==> src/rtl/serial_channel_router_pkg.sv <==
// Shared types and constants for the serial channel router: FSM states,
// channel count, address width and a channel one-hot decoder.
package serial_channel_router_pkg;

   typedef enum logic [1:0] {
      IDLE = 2'd0,
      ADDR = 2'd1,
      DATA = 2'd2,
      STOP = 2'd3
   } state_t;

   localparam int NUM_CH = 4;
   localparam int ADDR_W = 2;

   function automatic logic [NUM_CH-1:0] ch_onehot(input logic [ADDR_W-1:0] addr);
      return NUM_CH'(1) << addr;
   endfunction

endpackage

==> src/rtl/serial_channel_router_if.sv <==
// Bus bundle between a serial frame source (master) and the router (slave).
interface serial_channel_router_if
   import serial_channel_router_pkg::*;
   #(parameter int DATA_W = 8)
   ();

   logic                     in;
   logic                     in_valid;
   logic [ADDR_W-1:0]        sel;
   logic [NUM_CH-1:0]        demux_out;
   logic [NUM_CH*DATA_W-1:0] ch_data;
   logic [NUM_CH-1:0]        ch_valid;
   logic                     busy;
   logic                     frame_err;

   modport master (
      output in, in_valid,
      input  sel, demux_out, ch_data, ch_valid, busy, frame_err
   );

   modport slave (
      input  in, in_valid,
      output sel, demux_out, ch_data, ch_valid, busy, frame_err
   );

endinterface

==> src/rtl/serial_channel_router_demux1to4.sv <==
// Combinational 1-to-4 demultiplexer: the input bit appears on the line
// picked by sel, all other lines are 0.
module demux1to4
   import serial_channel_router_pkg::*;
   (
      input  logic              in,
      input  logic [ADDR_W-1:0] sel,
      output logic [NUM_CH-1:0] out
   );

   for (genvar gi = 0; gi < NUM_CH; gi++) begin : g_line
      assign out[gi] = in & (sel == ADDR_W'(gi));
   end

endmodule

==> src/rtl/serial_channel_router.sv <==
// Serial frame receiver: start, 2-bit channel address, DATA_W data bits and a
// stop bit; data is routed through a demux into per-channel word registers.
module serial_channel_router
   import serial_channel_router_pkg::*;
   #(parameter int DATA_W = 8)
   (
      input  logic             clk,
      input  logic             rst_n,
      serial_channel_router_if.slave bus
   );

   localparam int CNT_W = $clog2(DATA_W);
   localparam logic [CNT_W-1:0] CNT_LAST = CNT_W'(DATA_W - 1);

   state_t             state_reg, state_next;
   logic [CNT_W-1:0]   cnt_reg, cnt_next;
   logic [ADDR_W-1:0]  sel_reg, sel_next;
   logic [NUM_CH-1:0]  ch_valid_reg, ch_valid_next;
   logic               frame_err_reg, frame_err_next;
   logic [NUM_CH-1:0]  ch_load;
   logic [NUM_CH-1:0]  shift_en;
   logic [NUM_CH-1:0]  demux_out;
   logic               data_beat;
   logic               gated_in;
   logic [DATA_W-1:0]  shift_reg [NUM_CH];
   logic [DATA_W-1:0]  ch_data_reg [NUM_CH];

   // A DATA beat is the only moment a bit reaches the demux and a shifter.
   assign data_beat = (state_reg == DATA) && bus.in_valid;
   assign gated_in  = bus.in & data_beat;
   assign shift_en  = ch_onehot(sel_reg) & {NUM_CH{data_beat}};

   demux1to4 u_demux (
      .in  (gated_in),
      .sel (sel_reg),
      .out (demux_out)
   );

   always_comb begin
      state_next     = state_reg;
      cnt_next       = cnt_reg;
      sel_next       = sel_reg;
      ch_valid_next  = '0;
      frame_err_next = 1'b0;
      ch_load        = '0;
      if (bus.in_valid) begin
         case (state_reg)
            IDLE: begin
               if (bus.in) begin
                  state_next = ADDR;
                  cnt_next   = '0;
               end
            end
            ADDR: begin
               sel_next = {sel_reg[ADDR_W-2:0], bus.in};
               if (cnt_reg == CNT_W'(1)) begin
                  state_next = DATA;
                  cnt_next   = '0;
               end else begin
                  cnt_next = cnt_reg + CNT_W'(1);
               end
            end
            DATA: begin
               if (cnt_reg == CNT_LAST) begin
                  state_next = STOP;
                  cnt_next   = '0;
               end else begin
                  cnt_next = cnt_reg + CNT_W'(1);
               end
            end
            STOP: begin
               // A high stop bit ends the frame as an error, never as a new start.
               state_next = IDLE;
               if (!bus.in) begin
                  ch_valid_next = ch_onehot(sel_reg);
                  ch_load       = ch_onehot(sel_reg);
               end else begin
                  frame_err_next = 1'b1;
               end
            end
            default: state_next = IDLE;
         endcase
      end
   end

   always_ff @(posedge clk) begin
      if (!rst_n) begin
         state_reg     <= IDLE;
         cnt_reg       <= '0;
         sel_reg       <= '0;
         ch_valid_reg  <= '0;
         frame_err_reg <= 1'b0;
      end else begin
         state_reg     <= state_next;
         cnt_reg       <= cnt_next;
         sel_reg       <= sel_next;
         ch_valid_reg  <= ch_valid_next;
         frame_err_reg <= frame_err_next;
      end
   end

   for (genvar gi = 0; gi < NUM_CH; gi++) begin : g_ch
      always_ff @(posedge clk) begin
         if (!rst_n) begin
            shift_reg[gi]   <= '0;
            ch_data_reg[gi] <= '0;
         end else begin
            if (shift_en[gi]) begin
               shift_reg[gi] <= {shift_reg[gi][DATA_W-2:0], demux_out[gi]};
            end
            if (ch_load[gi]) begin
               ch_data_reg[gi] <= shift_reg[gi];
            end
         end
      end
      assign bus.ch_data[gi*DATA_W +: DATA_W] = ch_data_reg[gi];
   end

   assign bus.sel       = sel_reg;
   assign bus.demux_out = demux_out;
   assign bus.ch_valid  = ch_valid_reg;
   assign bus.frame_err = frame_err_reg;
   assign bus.busy      = (state_reg != IDLE);

endmodule

==> src/flat_wrapper.sv <==
// flat-port wrapper written by rule: the top's interface ports become plain ports
module serial_channel_router_flat import serial_channel_router_pkg::*;
#(parameter int DATA_W = 8)
  (clk, rst_n, bus_in, bus_in_valid, bus_sel, bus_demux_out, bus_ch_data, bus_ch_valid, bus_busy, bus_frame_err);
  serial_channel_router_if #(.DATA_W(DATA_W)) bus_i ();
  input  logic clk;
  input  logic rst_n;
  input wire logic [$bits(bus_i.in)-1:0] bus_in;
  input wire logic [$bits(bus_i.in_valid)-1:0] bus_in_valid;
  output wire logic [$bits(bus_i.sel)-1:0] bus_sel;
  output wire logic [$bits(bus_i.demux_out)-1:0] bus_demux_out;
  output wire logic [$bits(bus_i.ch_data)-1:0] bus_ch_data;
  output wire logic [$bits(bus_i.ch_valid)-1:0] bus_ch_valid;
  output wire logic [$bits(bus_i.busy)-1:0] bus_busy;
  output wire logic [$bits(bus_i.frame_err)-1:0] bus_frame_err;
  assign bus_i.in = bus_in;
  assign bus_i.in_valid = bus_in_valid;
  assign bus_sel = bus_i.sel;
  assign bus_demux_out = bus_i.demux_out;
  assign bus_ch_data = bus_i.ch_data;
  assign bus_ch_valid = bus_i.ch_valid;
  assign bus_busy = bus_i.busy;
  assign bus_frame_err = bus_i.frame_err;
  serial_channel_router #(.DATA_W(DATA_W)) u_core (.clk(clk), .rst_n(rst_n), .bus(bus_i));
endmodule
==> config.mk <==
export PLATFORM = asap7
export DESIGN_NAME = serial_channel_router_flat
export DESIGN_NICKNAME = d
export VERILOG_FILES = /design/src/rtl/serial_channel_router_pkg.sv /design/src/rtl/serial_channel_router_if.sv /design/src/rtl/serial_channel_router_demux1to4.sv /design/src/rtl/serial_channel_router.sv /design/src/flat_wrapper.sv
export SDC_FILE = /design/constraint.sdc
export NUM_CORES = 1
export LEC_CHECK = 0
export BUFFER_PORTS_ARGS = -buffer_cell BUFx3_ASAP7_75t_R
export CORE_ASPECT_RATIO = 0.7
export CORE_UTILIZATION = 35
export CORNER = WC
export CTS_CLUSTER_SIZE = 10
export DETAILED_ROUTE_END_ITERATION = 10
export HOLD_SLACK_MARGIN = 12.0
export PLACE_DENSITY = 0.61
export SYNTH_ARGS = -nofsm -noshare
export SYNTH_HDL_FRONTEND = slang
export SYNTH_HIERARCHICAL = 1
export SYNTH_MINIMUM_KEEP_SIZE = 0
export SYNTH_SLANG_ARGS = --single-unit
==> constraint.sdc <==
# times in ps, capacitances in fF
create_clock -name clk -period 640 [get_ports clk]
set_input_delay 128 -clock clk [delete_from_list [all_inputs] [get_ports clk]]
set_output_delay 128 -clock clk [all_outputs]
set_load 1 [all_outputs]
==> qor.yml, run 1 <==
run_status:
  outcome: "finished, final reports clean"
timing:
  rsz0062_at_grt: "no"
  finalClockSkew_ps: 6.205
  period_needed_ps: 563.9
  fmax_mhz: 1773
  max-slew-margin-rel_pct: 35.07
  finalHoldViolCount: 0
  drv_slew: 0
  setup_violations: 0
  period_share_pct: 88.11
  tns_ps: 0
  tightest_slew_ps: 207.8
detailed_routing:
  drc_errors: 0
  routedWlPerCell_um: 1.714
  ant_nets: 0
  drt-pass1-iter-count: 3
  drt_iter0_drc: 110
  via_per_inst: 6.442
  routed_wl_um: 826
  vias: 3105
cts:
  cts-root-buf: "BUFx4"
  clkTransAtPathRegs_ps: 33
  clockBufferDepth: 2
  hold_buffers: 0
  cts_tree: "done"
  ctsResizeCount: 0
  clock_latency_ps: 92
  htree_levels: 3
  cts.sinks: 76
  postCtsSetupRepairBufs: 0
  numCtsBuffers: 9
layout:
  n_antenna_cell: 0
  area_delta_synth_final_pct: 3.645
  final_nets: 407
  fillers: 700
  drive_above_1_share_pct: 28.92
  multi_input_area_um2: 19.30
  regArea_um2: 22.16
worst_hold_path:
  hp-class: "in2reg"
setup_path:
  path_cells: "INVx1, AND4x1, AND3x2, BUFx3"
  rrSetupSlack_ps: 160
  slowest_delay_ps: 153
  crit_type: "reg2out"
  start_kind: "register"
  cp-end-kind: "primary output"
  required_ps: 512
  cp_slowest_cell: "DFFHQNx1"
  arrival_ps: 436
  cp_max_fo: 15
global_routing:
  grt_pass1_vias: 2824
  grt_pass1_wl_mm: 1.346
  grt_usage_pct: 5.255
  grt-ovfl-total: 0
  grt_max_degree: 45
pwr:
  clockPowerShare_pct: 35.3
  p_leak_nw: 750.4
  switching_share_pct: 23.22
  p_comb_share_pct: 4.3
  power_density_nw_per_um2: 3529
  vdd_drop_max_uv: 1110
  finalPower_w: 0.0001858
  p_int_w: 0.0001419
  switchingPower_w: 0.00004315
  seqPwrFrac_pct: 60.4
floorplanning:
  initial_utilization_pct: 35.40
  die-height_um: 12.08
  die_w_um: 16.40
  dieArea_um2: 198.1
  boundaryPins: 48
  core_area_um2: 143.5
  rows: 37
placed_design:
  gp_congestion: 0.5201
  port-buffer-count: 47
  dpl.hpwl_um: 574.3
synth:
  syn_inst: 400
  yosys_warnings: 34
  syn_avg_cell_area_um2: 0.1270
  synth_ff_type: "DFFHQNx1"
  synth_top_cell_by_area: "DFFHQNx1"
  async_reset_ff_share_pct: 0
  yosys-top-cells-count: "76 x DFFHQNx1, 69 x INVx1, 41 x NAND2x1"
  syn-cell-area_um2: 50.80
  synth-seq-cells: 76
  synth_nets: 404
  seq_area_frac_synth_pct: 43.63
  ys_types: 31
  synth_top_area_share_pct: 43.63
  synth.area.top_cells: "DFFHQNx1 44%, OA211x2 8.3%, NAND2x1 7.1%, AND3x1 6.5%, INVx1 5.9%"
  yosysMostFrequentCell: "DFFHQNx1"
flow_run:
  maxCapViolCount: 0
## placed cells by master, fill, tap and decap left out, types with 2 or more instances in the layout
cell,instances
OAI21x1,7
AND2x2,3
BUFx4f,2
OR5x1,3
NAND2x1,41
INVx3,2
AND3x1,38
NOR2x1,6
AND3x2,3
DFFHQNx1,76
OA211x2,36
BUFx4,9
BUFx3,47
OR3x1,10
OR4x1,2
AO21x1,28
OR2x2,2
BUFx2,4
INVx2,2
INVx1,69
OA21x2,3
AND4x1,5
## cell families (layout without fill, tap and decap cells)
logic type,count (synthesis),after routing,synth area share (%)
compound gates,78,78,16.65
simple gates,116,116,21.04
xor+xnor,1,1,0.3157
buf+inv,129,137,18.37
flops,76,76,43.63
## per-layer routing
layer | vias up | share of wire (%) | wire [um] | global-route usage (%)
M7 | - | 0 | 0 | 0
M6 | 0 | 0 | 0 | 0
M5 | 0 | 2.9 | 24 | 1.671
M4 | 29 | 10 | 85 | 2.883
M3 | 152 | 42 | 343 | 8.364
M2 | 1644 | 45 | 372 | 13.31
M1 | 1280 | - | - | -
## metrics by stage
stage / cell area, um^2 / setup WS [ps] / hold WS (ps) / instances / util (%)
final: 52.65 / 76.07 / 72.09 / 482 / 36.69
after global routing: 52.65 / 54.86 / 66.80 / 482 / 36.69
after CTS: 52.65 / 72.68 / 67.68 / 482 / 36.69
after detailed placement: 51.10 / 163.1 / 83.40 / 466 / 35.61
after global placement: 51.10 / 165.6 / 83.06 / 466 / 35.61
after floorplan: 50.80 / 225.6 / 80.62 / 400 / -
## area by class of cell
cell class / instances / area share (%)
Multi-Input combinational cell: 195 / 36.67
Tap cell: 74 / 4.099
Clock inverter: 3 / 0.4708
Timing Repair Buffer: 49 / 8.086
Clock buffer: 13 / 2.465
Sequential cell: 76 / 42.09
Inverter: 72 / 6.120
## critical path, delay by kind of cell, from the launching register on
family,cells,cell delay [ps]
buffers and inverters,2,70
AND/OR/NAND/NOR,2,121
flip-flops,1,153
## power groups by stage
stage	Clock, W	Sequential, W	Combinational [W]
CTS	0.0000670	0.000112	0.00000803
global placement	0	0.000117	0.00000797
detailed placement	0	0.000117	0.00000802
floorplan	0	0.000116	0.00000851
global route	0.0000705	0.000112	0.00000850
finish	0.0000655	0.000112	0.00000801
## path summary, 6_finish.rpt
path	startpoint	end	depth (start not counted)
max	u_core/state_reg[1]	bus_demux_out[2]	4
min	bus_in	u_core/bus.frame_err	2
max reg2reg	u_core/state_reg[1]	u_core/ch_data_reg[2][1]	4
min reg2reg	u_core/shift_reg[1][4]	u_core/shift_reg[1][5]	1
Note: power is estimated with default switching activity, not from simulation.
==> inputs of run 2 (changes only) <==
--- a/config.mk
+++ b/config.mk
@@ -9,6 +9,7 @@
 export CORE_ASPECT_RATIO = 0.7
 export CORE_UTILIZATION = 35
 export CORNER = WC
+export CTS_BUF_LIST = BUFx4_ASAP7_75t_R BUFx8_ASAP7_75t_R
 export CTS_CLUSTER_SIZE = 10
 export DETAILED_ROUTE_END_ITERATION = 10
 export HOLD_SLACK_MARGIN = 12.0
==> run 2 against run 1 <==
Critical path depth unchanged. Routed wire length shrank 0.12%. Sequential share of layout area is 0.14 points lower. Core utilization grew 0.12 points. Sequential cell count is the same. Cell count unchanged. Sequential power about the same. Worst setup slack got worse by 0.12 ps. Critical path type unchanged.
==> qor.yml, run 2 (synthesis results as in run 1) <==
timing:
  setup_violations: 0
  rsz0062_at_grt: "no"
  period_share_pct: 88.13
  drv_slew: 0
  fmax_mhz: 1773
  finalHoldViolCount: 0
  tightest_slew_ps: 208.6
  period_needed_ps: 564.1
  tns_ps: 0
  max-slew-margin-rel_pct: 34.80
  finalClockSkew_ps: 5.986
floorplanning:
  boundaryPins: 48
  die_w_um: 16.40
  rows: 37
  dieArea_um2: 198.1
  die-height_um: 12.08
  initial_utilization_pct: 35.40
  core_area_um2: 143.5
setup_path:
  cp_top_family: "flip-flops"
  cp.depth: 4
  slowest_delay_ps: 153
  path_cells: "INVx1, AND4x1, AND3x2, BUFx3"
  cp_slowest_cell: "DFFHQNx1"
  crit_start: "u_core/state_reg[1]"
  required_ps: 512
  r2r-end: "u_core/ch_data_reg[2][1]"
  arrival_ps: 436
  start_kind: "register"
  cp-end-kind: "primary output"
  rrSetupSlack_ps: 158
  reg2regPathDepth: 4
  crit_type: "reg2out"
  cp_num_buf_inv: 2
  reg2reg_from: "u_core/state_reg[1]"
  crit_end: "bus_demux_out[2]"
  cp_max_fo: 15
layout:
  n_antenna_cell: 0
  drive_above_1_share_pct: 28.92
  fillers: 702
  layout.cells.non_filler: 482
  regArea_um2: 22.16
  layout_commonest_cell: "DFFHQNx1"
  final_nets: 407
  mostFrequentLayoutCells: "76 x DFFHQNx1, 69 x INVx1, 47 x BUFx3, 41 x NAND2x1, 38 x AND3x1"
  multi_input_area_um2: 19.30
  final_area_um2: 52.82
  area_delta_synth_final_pct: 3.989
cts:
  postCtsSetupRepairBufs: 0
  ctsResizeCount: 0
  htree_levels: 3
  numCtsBuffers: 9
  cts.sinks: 76
  hold_buffers: 0
  cts-root-buf: "BUFx4"
  clkTransAtPathRegs_ps: 34
  clock_latency_ps: 92
  clockBufferDepth: 2
  cts_tree: "done"
run_status:
  outcome: "finished, final reports clean"
global_routing:
  grt_max_degree: 45
  grt-ovfl-total: 0
  grt_usage_pct: 5.273
  grt_pass1_wl_mm: 1.347
  grt_pass1_vias: 2812
detailed_routing:
  vias: 3106
  via_per_inst: 6.444
  ant_nets: 0
  routedWlPerCell_um: 1.712
  drt_iter0_drc: 112
  drc_errors: 0
  drt-pass1-iter-count: 3
  routed_wl_um: 825
pwr:
  finalPower_w: 0.0001915
  p_leak_nw: 754.6
  vdd_drop_max_uv: 1208
  power_density_nw_per_um2: 3625
placed_design:
  port-buffer-count: 47
  placed_area_um2: 51.10
  dp_cells: 466
  dpl.hpwl_um: 574.3
  gp_congestion: 0.5201
worst_hold_path:
  hp-class: "in2reg"
flow_run:
  maxCapViolCount: 0
[run 2: cell types whose count changed in the layout (fill, tap and decap cells not counted)]
| cell | change |
|---|---|
| BUFx2 | -2 |
| BUFx4 | +2 |
| BUFx4f | -2 |
| BUFx8 | +2 |
[run 2: stage by stage]
step                hold WS [ps]  util [%]  setup WS (ps)
finish                     71.21     36.81          75.95
detailed placement         83.40     35.61          163.1
global route               66.24     36.81          54.30
global placement           83.06     35.61          165.6
floorplan                  80.62         -          225.6
CTS                        67.28     36.81          72.28
[run 2: final cells by class]
class | instances | area share [%]
flip-flops and latches | 76 | 41.95
multi-input cells | 195 | 36.54
repair buffers | 49 | 8.060
inverters | 72 | 6.100
well taps | 74 | 4.085
clock buffers | 13 | 2.788
clock inverters | 3 | 0.4692
[run 2: worst min path at each step]
stage                      startpoint                      to  slack, ps  cells past startpoint
6_report                       bus_in    u_core/bus.frame_err         71                      2
5_1_grt                        bus_in    u_core/bus.frame_err         66                      2
4_1_cts                        bus_in    u_core/bus.frame_err         67                      2
3_5_place_dp   u_core/shift_reg[1][3]  u_core/shift_reg[1][4]         83                      1
3_3_place_gp   u_core/shift_reg[1][6]  u_core/shift_reg[1][7]         83                      1
2_1_floorplan  u_core/shift_reg[1][6]  u_core/shift_reg[1][7]         81                      1
[run 2: layer usage]
layer  up-vias  GRT usage, %  wire [um]
M4          30         2.883         81
M6           0             0          0
M7           -             0          0
M3         141         8.364        345
M1        1280             -          -
M5           0         1.795         25
M2        1655         13.29        373
[run 2: report_power, final]
part | switching (W) | leakage, nW | internal (W)
clock network | 0.0000370 | 28.6 | 0.0000341
logic | 0.00000467 | 535 | 0.00000281
registers | 0.00000137 | 191 | 0.000111
total | 0.0000431 | 755 | 0.000148
==> inputs of run 3 (changes only) <==
--- a/config.mk
+++ b/config.mk
@@ -14,6 +14,7 @@
 export DETAILED_ROUTE_END_ITERATION = 10
 export HOLD_SLACK_MARGIN = 12.0
 export PLACE_DENSITY = 0.61
+export SETUP_SLACK_MARGIN = 15.0
 export SYNTH_ARGS = -nofsm -noshare
 export SYNTH_HDL_FRONTEND = slang
 export SYNTH_HIERARCHICAL = 1
==> constraint.sdc (replaced) <==
# times in ps, capacitances in fF
create_clock -name clk -period 675 [get_ports clk]
set_input_delay 135 -clock clk [delete_from_list [all_inputs] [get_ports clk]]
set_output_delay 135 -clock clk [all_outputs]
set_load 1 [all_outputs]
==> run 3 against run 2 <==
Register-to-register slack better by 59 ps. Non-clock buffer count stayed put. First-iteration DRC count is 39% higher. Cell count is 0.21% lower. Global-route usage is 0.18 points lower. Power is 10% lower. Clock skew is 0.052 ps higher. Design area is 0.66% lower. Combinational power is 3.9% lower.
==> qor.yml, run 3 (synthesis results as in run 1) <==
floorplanning:
  rows: 37
  initial_utilization_pct: 35.40
  boundaryPins: 48
  dieArea_um2: 198.1
  core_area_um2: 143.5
  die_w_um: 16.40
  die-height_um: 12.08
layout:
  n_antenna_cell: 0
  area_delta_synth_final_pct: 3.300
  layout_commonest_cell: "DFFHQNx1"
  mostFrequentLayoutCells: "76 x DFFHQNx1, 69 x INVx1, 47 x BUFx3, 41 x NAND2x1, 38 x AND3x1"
  drive_above_1_share_pct: 28.75
  final_nets: 407
  final_area_um2: 52.47
global_routing:
  grt_pass1_wl_mm: 1.298
  grt_usage_pct: 5.090
  grt_max_degree: 36
  grt-ovfl-total: 0
  grt_pass1_vias: 2703
setup_path:
  arrival_ps: 418
  cp_slowest_cell: "DFFHQNx1"
  slowest_delay_ps: 155
  required_ps: 540
  crit_type: "reg2out"
  start_kind: "register"
  path_cells: "AND4x1, AND3x2, BUFx3"
  cp-end-kind: "primary output"
  rrSetupSlack_ps: 217
  cp_max_fo: 15
pwr:
  p_int_w: 0.0001307
  seqPwrFrac_pct: 61.8
  switchingPower_w: 0.00004086
  p_leak_nw: 746.8
  p_comb_share_pct: 4.5
  power_density_nw_per_um2: 3284
  vdd_drop_max_uv: 951.2
  switching_share_pct: 23.71
  clockPowerShare_pct: 33.8
detailed_routing:
  drt-pass1-iter-count: 4
  vias: 3086
  highest_layer: "M5"
  drc_errors: 0
  ant_nets: 0
  via_per_inst: 6.416
  wl_m4_um: 84
  drt_iter0_drc: 156
  routed_wl_um: 806
  routedWlPerCell_um: 1.676
  dr_wl_m3_um: 326
  wl_m2_um: 373
timing:
  drv_slew: 0
  finalClockSkew_ps: 6.038
  finalHoldViolCount: 0
  fmax_mhz: 1807
  rsz0062_at_grt: "no"
  period_share_pct: 82.00
  tightest_slew_ps: 209.0
  period_needed_ps: 553.5
  tns_ps: 0
  setup_violations: 0
  max-slew-margin-rel_pct: 34.68
cts:
  cts.sinks: 76
  ctsResizeCount: 0
  hold_buffers: 0
  clkTransAtPathRegs_ps: 36
  clockBufferDepth: 2
  cts-root-buf: "BUFx4"
  postCtsSetupRepairBufs: 0
  htree_levels: 3
  clock_latency_ps: 91
  numCtsBuffers: 9
  cts_tree: "done"
placed_design:
  dpl.hpwl_um: 560.7
  gp_congestion: 0.5158
  port-buffer-count: 47
  placed_area_um2: 51.10
run_status:
  outcome: "finished, final reports clean"
flow_run:
  maxCapViolCount: 0
worst_hold_path:
  hp-class: "reg2reg"
[run 3: worst paths after layout]
path | from | end | cells past startpoint
worst max-delay path | u_core/state_reg[0] | bus_demux_out[2] | 3
worst min-delay path | u_core/shift_reg[1][4] | u_core/shift_reg[1][5] | 1
worst max register to register | u_core/state_reg[1] | u_core/ch_data_reg[2][5] | 5
worst min register to register | u_core/shift_reg[1][4] | u_core/shift_reg[1][5] | 1
[run 3: area by class of cell]
class / instances / area (um^2)
well taps: 74 / 2.158
clock inverters: 5 / 0.3499
repair buffers: 49 / 4.257
clock buffers: 10 / 1.021
fillers: 694 / 91.02
multi-input cells: 195 / 19.30
inverters: 72 / 3.222
flip-flops and latches: 76 / 22.16
[run 3: power by group through the flow]
stage	logic (W)	clock network [W]	registers, W
after global placement	0.00000762	0	0.000111
final	0.00000770	0.0000582	0.000106
after floorplan	0.00000810	0	0.000110
after global routing	0.00000810	0.0000628	0.000106
after detailed placement	0.00000770	0	0.000111
after CTS	0.00000771	0.0000592	0.000106
[run 3: metrics by stage]
step	instances	setup WS, ps	hold WS (ps)	power, W	utilization (%)
finish	481	121.5	77.67	0.0001723	36.57
global route	481	104.8	72.70	0.0001772	36.57
CTS	481	120.1	75.12	0.0001733	36.57
detailed placement	466	203.2	82.66	0.0001184	35.61
global placement	466	206.2	83.02	0.0001183	35.61
floorplan	400	252.0	80.62	0.0001178	-
[run 3: metal layers]
layer	GRT usage (%)	up-vias
M1	-	1279
M2	13.14	1625
M3	7.785	150
M4	3.044	32
M5	1.506	0
M6	0	0
M7	0	-
[run 3: critical path: cells and delay by family, from the launching register on]
| kind | cells | cell delay, ps |
|---|---|---|
| buf+inv | 1 | 30 |
| simple gates | 2 | 140 |
| flops | 1 | 155 |
